## src/rtl/data_mem_param_if.sv

```systemverilog
// Request/response bundle for data_mem_param: valid/ready request channel plus the
// registered read-response signals. The master drives requests; the memory is the slave.
interface data_mem_param_if #(
  parameter int DATA_W = 8,
  parameter int ADDR_W = 8
) ();
  logic              req_valid;
  logic              req_ready;
  logic              req_we;
  logic [ADDR_W-1:0] req_addr;
  logic [DATA_W-1:0] req_wdata;
  logic              par_inject;
  logic              rsp_valid;
  logic [DATA_W-1:0] rsp_rdata;
  logic              addr_err;
  logic              parity_err;

  modport master (
    output req_valid, req_we, req_addr, req_wdata, par_inject,
    input  req_ready, rsp_valid, rsp_rdata, addr_err, parity_err
  );

  modport slave (
    input  req_valid, req_we, req_addr, req_wdata, par_inject,
    output req_ready, rsp_valid, rsp_rdata, addr_err, parity_err
  );
endinterface

```

## src/rtl/data_mem_param.sv

```systemverilog
// Single-port DATA_W x DEPTH data memory with a self-initialising sweep, 1-cycle registered
// reads and out-of-range flagging. Define DATA_MEM_PARITY_EN to store and check per-word even parity.
module data_mem_param #(
  parameter int DATA_W    = 8,
  parameter int ADDR_W    = 8,
  parameter int DEPTH     = 64,
  parameter int INIT_MODE = 1
) (
  input  logic            clk,
  input  logic            rst_n,
  input  logic            init_req,
  output logic            busy,
  data_mem_param_if.slave bus
);

  localparam int                IDX_W    = (DEPTH > 1) ? $clog2(DEPTH) : 1;
  localparam logic [IDX_W-1:0]  CNT_LAST = IDX_W'(DEPTH - 1);
  localparam logic [ADDR_W:0]   DEPTH_X  = (ADDR_W + 1)'(DEPTH);
`ifdef DATA_MEM_PARITY_EN
  localparam int                MEM_W    = DATA_W + 1;
`else
  localparam int                MEM_W    = DATA_W;
`endif

  typedef enum logic {
    ST_INIT = 1'b0,
    ST_RUN  = 1'b1
  } state_e;

  state_e            state_q, state_d;
  logic [IDX_W-1:0]  cnt_q, cnt_d;
  logic              req_ready;

  logic              rsp_valid_q, rsp_valid_d;
  logic [DATA_W-1:0] rsp_rdata_q, rsp_rdata_d;
  logic              addr_err_q, addr_err_d;
  logic              parity_err_q, parity_err_d;

  logic [MEM_W-1:0]  mem_q [DEPTH];

  logic [IDX_W-1:0]  idx;
  logic              in_range;
  logic              acc;
  logic              wr_en;
  logic              rd_en;
  logic [DATA_W-1:0] init_data;
  logic [MEM_W-1:0]  init_word;
  logic [MEM_W-1:0]  wr_word;
  logic [MEM_W-1:0]  rd_word;
  logic              rd_par_bad;

  // Widening the address by one bit keeps DEPTH == 2**ADDR_W representable.
  assign idx      = bus.req_addr[IDX_W-1:0];
  assign in_range = ({1'b0, bus.req_addr} < DEPTH_X);
  assign acc      = bus.req_valid && req_ready;
  assign wr_en    = acc && bus.req_we && in_range;
  assign rd_en    = acc && !bus.req_we;

  assign init_data = (INIT_MODE != 0) ? DATA_W'(cnt_q) : '0;
  assign rd_word   = mem_q[idx];

`ifdef DATA_MEM_PARITY_EN
  function automatic logic even_par(input logic [DATA_W-1:0] d);
    return ^d;
  endfunction

  assign init_word  = {even_par(init_data), init_data};
  assign wr_word    = {even_par(bus.req_wdata) ^ bus.par_inject, bus.req_wdata};
  assign rd_par_bad = (even_par(rd_word[DATA_W-1:0]) != rd_word[DATA_W]);
`else
  logic unused_par_inject;

  assign init_word         = init_data;
  assign wr_word           = bus.req_wdata;
  assign rd_par_bad        = 1'b0;
  assign unused_par_inject = bus.par_inject;
`endif

  // State register
  always_ff @(posedge clk) begin
    if (!rst_n) begin
      state_q <= ST_INIT;
      cnt_q   <= '0;
    end else begin
      state_q <= state_d;
      cnt_q   <= cnt_d;
    end
  end

  // Next-state logic: the sweep visits every word once, then hands over to RUN
  always_comb begin
    state_d = state_q;
    cnt_d   = cnt_q;
    case (state_q)
      ST_INIT: begin
        if (cnt_q == CNT_LAST) begin
          state_d = ST_RUN;
          cnt_d   = '0;
        end else begin
          cnt_d = cnt_q + IDX_W'(1);
        end
      end
      ST_RUN: begin
        if (init_req) begin
          state_d = ST_INIT;
          cnt_d   = '0;
        end
      end
      default: begin
        state_d = ST_INIT;
        cnt_d   = '0;
      end
    endcase
  end

  // Output logic: init_req blocks acceptance in the same cycle it is seen
  always_comb begin
    busy      = 1'b0;
    req_ready = 1'b0;
    case (state_q)
      ST_INIT: busy      = 1'b1;
      ST_RUN:  req_ready = !init_req;
      default: busy      = 1'b1;
    endcase
  end

  // Storage: sweep writes and accepted in-range writes; reset has priority over both
  always_ff @(posedge clk) begin
    if (rst_n && (state_q == ST_INIT)) begin
      mem_q[cnt_q] <= init_word;
    end else if (rst_n && wr_en) begin
      mem_q[idx] <= wr_word;
    end
  end

  // Read response next-state; rdata holds between responses
  always_comb begin
    rsp_valid_d  = rd_en;
    addr_err_d   = rd_en && !in_range;
    parity_err_d = rd_en && in_range && rd_par_bad;
    rsp_rdata_d  = rsp_rdata_q;
    if (rd_en) begin
      rsp_rdata_d = in_range ? rd_word[DATA_W-1:0] : '0;
    end
  end

  // Response register stage
  always_ff @(posedge clk) begin
    if (!rst_n) begin
      rsp_valid_q  <= 1'b0;
      rsp_rdata_q  <= '0;
      addr_err_q   <= 1'b0;
      parity_err_q <= 1'b0;
    end else begin
      rsp_valid_q  <= rsp_valid_d;
      rsp_rdata_q  <= rsp_rdata_d;
      addr_err_q   <= addr_err_d;
      parity_err_q <= parity_err_d;
    end
  end

  assign bus.req_ready  = req_ready;
  assign bus.rsp_valid  = rsp_valid_q;
  assign bus.rsp_rdata  = rsp_rdata_q;
  assign bus.addr_err   = addr_err_q;
  assign bus.parity_err = parity_err_q;

endmodule
```

## src/flat_wrapper.sv

```systemverilog
// flat-port wrapper written by rule: the top's interface ports become plain ports
module data_mem_param_flat 
#(
  parameter int DATA_W    = 8,
  parameter int ADDR_W    = 8,
  parameter int DEPTH     = 64,
  parameter int INIT_MODE = 1
)
  (clk, rst_n, init_req, busy, bus_req_valid, bus_req_we, bus_req_addr, bus_req_wdata, bus_par_inject, bus_req_ready, bus_rsp_valid, bus_rsp_rdata, bus_addr_err, bus_parity_err);
  data_mem_param_if #(.DATA_W(DATA_W), .ADDR_W(ADDR_W)) bus_i ();
  input  logic clk;
  input  logic rst_n;
  input  logic init_req;
  output logic busy;
  input wire logic [$bits(bus_i.req_valid)-1:0] bus_req_valid;
  input wire logic [$bits(bus_i.req_we)-1:0] bus_req_we;
  input wire logic [$bits(bus_i.req_addr)-1:0] bus_req_addr;
  input wire logic [$bits(bus_i.req_wdata)-1:0] bus_req_wdata;
  input wire logic [$bits(bus_i.par_inject)-1:0] bus_par_inject;
  output wire logic [$bits(bus_i.req_ready)-1:0] bus_req_ready;
  output wire logic [$bits(bus_i.rsp_valid)-1:0] bus_rsp_valid;
  output wire logic [$bits(bus_i.rsp_rdata)-1:0] bus_rsp_rdata;
  output wire logic [$bits(bus_i.addr_err)-1:0] bus_addr_err;
  output wire logic [$bits(bus_i.parity_err)-1:0] bus_parity_err;
  assign bus_i.req_valid = bus_req_valid;
  assign bus_i.req_we = bus_req_we;
  assign bus_i.req_addr = bus_req_addr;
  assign bus_i.req_wdata = bus_req_wdata;
  assign bus_i.par_inject = bus_par_inject;
  assign bus_req_ready = bus_i.req_ready;
  assign bus_rsp_valid = bus_i.rsp_valid;
  assign bus_rsp_rdata = bus_i.rsp_rdata;
  assign bus_addr_err = bus_i.addr_err;
  assign bus_parity_err = bus_i.parity_err;
  data_mem_param #(.DATA_W(DATA_W), .ADDR_W(ADDR_W), .DEPTH(DEPTH), .INIT_MODE(INIT_MODE)) u_core (.clk(clk), .rst_n(rst_n), .init_req(init_req), .busy(busy), .bus(bus_i));
endmodule
```

## config.mk

```make
export PLATFORM = ihp-sg13g2
export DESIGN_NAME = data_mem_param_flat
export DESIGN_NICKNAME = d
export VERILOG_FILES = /design/src/rtl/data_mem_param_if.sv /design/src/rtl/data_mem_param.sv /design/src/flat_wrapper.sv
export SDC_FILE = /design/constraint.sdc
export NUM_CORES = 1
export LEC_CHECK = 0
export CAP_MARGIN = 40
export CORE_MARGIN = 22
export CORE_UTILIZATION = 60
export DETAILED_ROUTE_END_ITERATION = 10
export DONT_BUFFER_PORTS = 1
export GPL_TIMING_DRIVEN = 0
export PLACE_DENSITY = 0.79
export SLEW_MARGIN = 20
export SYNTH_ARGS = -nofsm -noshare
export SYNTH_HDL_FRONTEND = slang
export SYNTH_SLANG_ARGS = --single-unit
export TNS_END_PERCENT = 30
```

## constraint.sdc

```tcl
create_clock -name clk -period 2.8 [get_ports clk]
set_input_delay 0.56 -clock clk [delete_from_list [all_inputs] [get_ports clk]]
set_output_delay 0.56 -clock clk [all_outputs]
set_load 0.01 [all_outputs]
```

==> results of run 1 <==
## synthesized netlist by cell type, drive strengths merged
cell / count / area (um^2)
and2: 19 / 172
a22oi: 22 / 239
buf: 274 / 4280
or4: 3 / 43.5
mux4: 131 / 4990
nor4: 10 / 120
a21o: 8 / 102
or2: 3 / 27.2
dfrbpq: 529 / 25900
and3: 2 / 25.4
nor2: 177 / 1290
a21oi: 166 / 1510
tiehi: 1 / 7.26
nand2: 236 / 1750
nand3b: 3 / 38.1
inv: 10 / 63.5
mux2: 222 / 4030
nand4: 4 / 43.5
nor2b: 21 / 191
a221oi: 1 / 14.5
tielo: 1 / 7.26
o21ai: 215 / 1950
nand3: 50 / 454
nor3: 33 / 379
nand2b: 23 / 209
## cell families (layout without fill, tap and decap cells)
logic type | count (synthesis) | in the layout
AND/OR/NAND/NOR | 584 | 584
flip-flops | 529 | 529
AO/OA/AOI/OAI | 412 | 412
multiplexers | 353 | 353
buffers and inverters | 284 | 544
other | 2 | 530
## layout make-up
type	count	area share, %
Multi-Input combinational cell	1349	30.6
Clock inverter	1	0.00949
Clock buffer	98	7.75
Sequential cell	529	45.2
Timing Repair Buffer	161	2.19
Tie cell	530	6.70
Inverter	10	0.111
Buffer	274	7.45
## power by group through the flow
| stage | sequential, mW | combinational, mW | clock [mW] |
|---|---|---|---|
| floorplan | 10.4 | 0.543 | 0 |
| finish | 10.3 | 0.836 | 7.52 |
| global route | 10.3 | 0.868 | 7.74 |
| detailed placement | 10.4 | 0.801 | 0 |
| CTS | 10.3 | 0.801 | 7.47 |
| global placement | 10.4 | 0.733 | 0 |
## through the flow
step | setup WS (ns) | std cells
after global routing | 0.000422 | 2952
after CTS | 0.00398 | 2952
after global placement | 0.410 | 2692
after detailed placement | -1.25 | 2853
final | -0.00260 | 2952
after floorplan | 0.974 | 2692
## worst reg2reg max path: stages (launching register included)
cell	delay [ns]
dfrbpq_1	0.18
nand3b_1	0.11
buf_4	0.12
nor3_2	0.13
buf_8	0.11
buf_2	0.16
buf_16	0.12
buf_2	0.15
buf_8	0.11
buf_1	0.17
buf_8	0.12
buf_1	0.20
nand2_1	0.10
buf_2	0.14
buf_2	0.16
buf_1	0.26
o21ai_1	0.17
## metal layers
| metal | wire, um | vias up |
|---|---|---|
| Metal5 | 2020 | - |
| Metal4 | 11600 | 113 |
| Metal3 | 54900 | 1179 |
| Metal2 | 57900 | 9709 |
| Metal1 | - | 9196 |
## state kept, by name, indices dropped and copies added (netlist names)
signal and flops:
u_core.mem_q 512, u_core.bus.rsp_rdata 8, u_core.cnt_q 6, u_core.bus.addr_err 1, u_core.bus.rsp_valid 1, u_core.state_q 1
## final timing paths
| check | end | slack [ns] | cells past startpoint |
|---|---|---|---|
| setup reg to reg | u_core.mem_q[50][6] | 0.14 | 16 |
| hold reg to reg | u_core.mem_q[44][4] | 0.28 | 2 |
| setup / recovery | u_core.bus.rsp_rdata[1] | -0.003 | 12 |
| hold / removal | u_core.mem_q[44][4] | 0.28 | 2 |
## repair_timing
item / CTS / global route
resized for setup: 26 / 15
endpoints found under the setup margin: 134 / 168
setup buffers: 0 / 0
==> summary.txt, run 1 <==
Global routing
  – Most Crowded Layer GR: Metal2
  – Metal4 usage: 2.53%
  – First-pass GRT wire length: 176 mm
  – Pin count of the biggest net entering global routing: 17
  – Gr usage total: 15.2%
  – GR Util Metal2: 35.3%
  – Gr ovfl total: 0
  – Initial antenna violation count: 0
  – Number of global-route vias before repair: 19600
  – GR Util Metal3: 23.9%

Setup path
  – Critical Path AT: 3.00 ns
  – Crit path cell chain: buf_2 -> buf_4 -> buf_2 -> buf_4 -> buf_2 -> buf_8 -> buf_1 -> mux4_1 -> nand3_1 -> nand3_1 -> a22oi_1 -> nand3_1
  – Crit path largest cell delay: 0.48 ns
  – CP startpoint kind: input pin
  – Worst setup path startpoint: bus_req_addr[2]
  – Crit-path slowest cell: buf_1
  – Critical Path Fanout Max: 8
  – Setup crit end kind: flip-flop
  – R2R Path Start: u_core.state_q
  – Critical Path RT: 3.00 ns
  – Crit Path Class: input pin to flip-flop
  – Bufs and invs on worst path: 7
  – Top Family by Delay on Critical Path: buffers and inverters

Die
  – # Taps: 0
  – Initial core utilization: 60.6%
  – I/O Pins: 35
  – Die area: 0.107 mm^2
  – Core Box Area: 0.0789 mm^2
  – # rows: 74
  – Die width: 326 um
  – Die Y: 326 um

Timing
  – Final min period: 2.80 ns
  – Worst hold margin: 0.277 ns
  – Fmax: 0.357 GHz
  – Setup TNS: -0.00260 ns
  – Unrepaired setup endpoints after global routing: false
  – Final Max Tran Viols: 0
  – Setup Viol. Count Final: 1
  – Setup slack after layout: -0.00260 ns
  – Period utilization: 100%
  – Max_slew headroom: 73.2%
  – Final Hold Vio Count: 0
  – Skew final: 0.00969 ns
  – Max-fanout violation count: 1
  – Worst-margin pin slew: 0.671 ns

Outcome
  – Status: finished with violations
  – Failing checks: max-fanout violations, negative setup slack

Power and ir drop
  – Comb pwr share: 4.5%
  – Sw Ratio: 15.7%
  – Pwr Total: 18.7 mW
  – Power Density: 326 mW/mm^2
  – Clock group share of total power: 40.2%
  – Sequential share of power: 55.3%
  – P_leak: 1800 nW
  – Peak supply drop: 15.9 mV
  – Power Internal: 15.8 mW
  – Net switching power of the design: 2.93 mW

Clocking
  – Clk slew on worst S/H paths: 0.03 ns
  – Clock Latency Late Sink: 0.33 ns
  – Clock sink total: 529
  – TritonCTS Buffers: 84
  – Root buf cell: buf_16
  – Clock Tree Buf Depth: 3
  – H-tree levels: 4
  – CTS tree: built
  – Cts hold-fix bufs: 0

Routing
  – Via count: 20200
  – Wire length per cell: 42.8 um
  – DRT antenna net count: 0
  – Number of DRC markers in iteration 0: 1756
  – DRC: 0
  – TritonRoute pass-1 iters: 5
  – Routed vias/inst: 6.84
  – Total wire length: 126 mm

Finish
  – Layout Utilization: 72.7%
  – FF+latch area: 0.0259 mm^2
  – Most frequent cells in the layout: 529 x dfrbpq_1, 529 x tiehi, 227 x nand2_1
  – Share of layout cells above drive strength 1: 14.2%
  – ANT cells: 0
  – Area Overhead vs Synth: 19.9%
  – Nets: 2961
  – Final-layout fill cell count: 3172
  – Multi-input gate area: 0.0176 mm^2
  – Post-Layout Inst Area: 0.0574 mm^2

Run
  – Max_cap viols: 0

Logic synthesis
  – Xor/xnor share of the synthesized area: 0%
  – Compound-Gate Fraction of Synth Area: 7.98%
  – Distinct cells, synth: 36
  – Largest family of logic cells by synthesized area: multiplexers
  – Simple logic cell fraction of the synthesized area: 9.90%
  – Synth Cell Area: 0.0478 mm^2
  – Mux contribution to synthesized area: 18.9%
  – YS warnings: 1
  – Sequential share of the synthesized area: 54.2%
  – Cells after Synth: 2164
  – Synthesized flop and latch total: 529
  – Mapped Avg Cell Area: 22.1 um^2

Placement
  – IO buf count: 0
  – Post-DP HPWL: 98.6 mm
  – GP Congestion: 0.547
  – Placement Cell Area: 0.0528 mm^2

Min path
  – Hold Crit Start: u_core.mem_q[44][4]
  – HP Class: flip-flop to flip-flop
No activity file was read; power rests on OpenSTA's default activity.
==> run 2, diff against run 1 <==
- CORE_MARGIN: 22 -> 20
==> run 2 against run 1 <==
Effect of this change: the flow still finishes with violations (max-fanout violations, negative setup slack); cell count unchanged; die area is 2.4% lower; power about the same; hold slack better by 0.0071 ns; final area about the same; critical path depth grew 1; core utilization rose by 1.1 points; first-iteration DRC count is 16% higher; via count hardly changed; combinational power up 0.8%.
==> summary.txt, run 2 (synthesis gave the netlist of run 1 again) <==
Timing
  – Final Hold Vio Count: 0 (unchanged)
  – Setup Viol. Count Final: 1 (unchanged)
  – Setup slack after layout: -0.00134 ns (was -0.00260 ns)
  – Skew final: 0.0307 ns (was 0.00969 ns)
  – Fmax: 0.357 GHz (about the same)
  – Worst hold margin: 0.284 ns (was 0.277 ns)
  – Final Max Tran Viols: 0 (unchanged)
  – Final min period: 2.80 ns (about the same)
  – Max_slew headroom: 72.9% (was 73.2%)
  – Unrepaired setup endpoints after global routing: false (unchanged)
  – Worst-margin pin slew: 0.680 ns (was 0.671 ns)
  – Max-fanout violation count: 1 (unchanged)
  – Period utilization: 100% (about the same)

Clocking
  – Clk slew on worst S/H paths: 0.03 ns (about the same)
  – H-tree levels: 4 (unchanged)
  – Clock Latency Late Sink: 0.35 ns (was 0.33 ns)
  – Post-CTS Setup Inserts: 0 (unchanged)
  – Root buf cell: buf_16 (unchanged)
  – Clock Tree Buf Depth: 3 (unchanged)
  – TritonCTS Buffers: 84 (unchanged)
  – CTS tree: built (unchanged)
  – Clock sink total: 529 (unchanged)

Die
  – Core Box Area: 0.0777 mm^2 (was 0.0789 mm^2)
  – Initial core utilization: 61.5% (was 60.6%)
  – # rows: 73 (was 74)
  – # Taps: 0 (unchanged)
  – I/O Pins: 35 (unchanged)
  – Die Y: 322 um (was 326 um)
  – Die area: 0.104 mm^2 (was 0.107 mm^2)
  – Die width: 322 um (was 326 um)

Outcome
  – Status: finished with violations (unchanged)
  – Failing checks: max-fanout violations, negative setup slack (unchanged)

Routing
  – TritonRoute pass-1 iters: 6 (was 5)
  – Total wire length: 127 mm (was 126 mm)
  – Routed vias/inst: 6.84 (about the same)
  – DRC: 0 (unchanged)
  – Number of DRC markers in iteration 0: 2039 (was 1756)
  – Wire length per cell: 43.2 um (was 42.8 um)
  – DRT antenna net count: 0 (unchanged)
  – Via count: 20200 (about the same)

Global routing
  – Gr ovfl total: 0 (unchanged)
  – Gr usage total: 15.9% (was 15.2%)
  – Initial antenna violation count: 0 (unchanged)
  – Number of global-route vias before repair: 19600 (about the same)
  – Pin count of the biggest net entering global routing: 17 (unchanged)
  – First-pass GRT wire length: 177 mm (was 176 mm)

Setup path
  – Critical Path RT: 3.03 ns (was 3.00 ns)
  – Critical Path AT: 3.03 ns (was 3.00 ns)
  – CP startpoint kind: input pin (unchanged)
  – Critical Path Fanout Max: 8 (unchanged)
  – Crit Path Class: input pin to flip-flop (unchanged)
  – Setup crit end kind: flip-flop (unchanged)

Power and ir drop
  – Peak supply drop: 5.55 mV (was 15.9 mV)
  – Sequential share of power: 55.3% (about the same)
  – Clock group share of total power: 40.2% (about the same)
  – Power Internal: 15.8 mW (about the same)
  – Net switching power of the design: 2.94 mW (was 2.93 mW)
  – Sw Ratio: 15.7% (about the same)
  – Comb pwr share: 4.5% (about the same)
  – Power Density: 326 mW/mm^2 (about the same)
  – P_leak: 1740 nW (was 1800 nW)

Finish
  – Largest reg by FF count: u_core.mem_q (unchanged)
  – Final Instance Count excl. Fillers: 2952 (unchanged)
  – Final-layout fill cell count: 3045 (was 3172)
  – Nets: 2961 (unchanged)
  – Layout Utilization: 73.8% (was 72.7%)
  – Share of layout cells above drive strength 1: 14.4% (was 14.2%)
  – ANT cells: 0 (unchanged)
  – Max FFs per register: 512 (unchanged)
  – Area Overhead vs Synth: 19.9% (about the same)
  – Most frequent cells in the layout: 529 x dfrbpq_1, 529 x tiehi, 227 x nand2_1 (unchanged)

Placement
  – IO buf count: 0 (unchanged)
  – Cells after DPL: 2853 (unchanged)
  – Post-DP HPWL: 98.5 mm (was 98.6 mm)
  – GP Congestion: 0.535 (was 0.547)

Run
  – Max_cap viols: 0 (unchanged)

Min path
  – HP Class: flip-flop to flip-flop (unchanged)
==> run 2: layer usage <==
layer | part of all wire [%] | vias up | GRT usage (%) | routed length [um]
Metal5 | 0.89 | - | 0.347 | 1130
Metal4 | 8.8 | 96 | 1.82 | 11300
Metal3 | 44 | 1243 | 25.1 | 55700
Metal2 | 47 | 9679 | 37.5 | 59300
Metal1 | - | 9171 | - | -
==> run 2: metrics by stage <==
step	worst slack [ns]	power (mW)	TNS, ns	area, um^2
after detailed placement	-1.24	11.2	-89.07	52800
after global routing	0.00460	18.9	0	57400
after global placement	0.387	11.1	0	51700
final	-0.00134	18.7	-0.00134	57400
after floorplan	0.974	10.9	0	51700
after CTS	0.00672	18.6	0	57300
==> run 2: critical path, cell delays in order <==
cell and delay, ns:
buf_4 0.10, buf_8 0.09, buf_2 0.22, buf_8 0.15, buf_2 0.29, buf_2 0.25
buf_2 0.27, buf_2 0.20, buf_2 0.25, o21ai_1 0.25, a22oi_1 0.19, nand4_1 0.15
nand3_1 0.06
==> run 2: timing repair <==
action	4_1_cts	5_1_grt
setup endpoints to repair	115	117
hold endpoints to repair	0	0
hold buffers	0	0
resized for setup	29	18
gates cloned	0	0
pin swaps	0	0
==> run 2: worst paths after layout <==
path / startpoint / end / slack, ns / cells past startpoint
min reg2reg: u_core.mem_q[16][6] / u_core.mem_q[16][6] / 0.28 / 2
min: u_core.mem_q[16][6] / u_core.mem_q[16][6] / 0.28 / 2
max reg2reg: u_core.state_q / u_core.mem_q[61][4] / 0.12 / 16
max: bus_req_addr[1] / u_core.bus.rsp_rdata[3] / -0.001 / 13
==> run 2: area by class of cell <==
type                            instances  area (um^2)  area share, %
Multi-Input combinational cell       1349        17600           30.6
Sequential cell                       529        25900           45.2
Clock inverter                          1         5.44        0.00949
Inverter                               10         63.5          0.111
Timing Repair Buffer                  161         1260           2.20
Clock buffer                           98         4450           7.75
Buffer                                274         4280           7.45
Tie cell                              530         3850           6.70
==> run 2: power by group through the flow <==
stage                     logic, mW  clock network (mW)  registers (mW)
after global placement        0.733                   0            10.4
final                         0.843                7.52            10.3
after global routing          0.872                7.74            10.3
after CTS                     0.802                7.46            10.3
after detailed placement      0.802                   0            10.4
after floorplan               0.543                   0            10.4
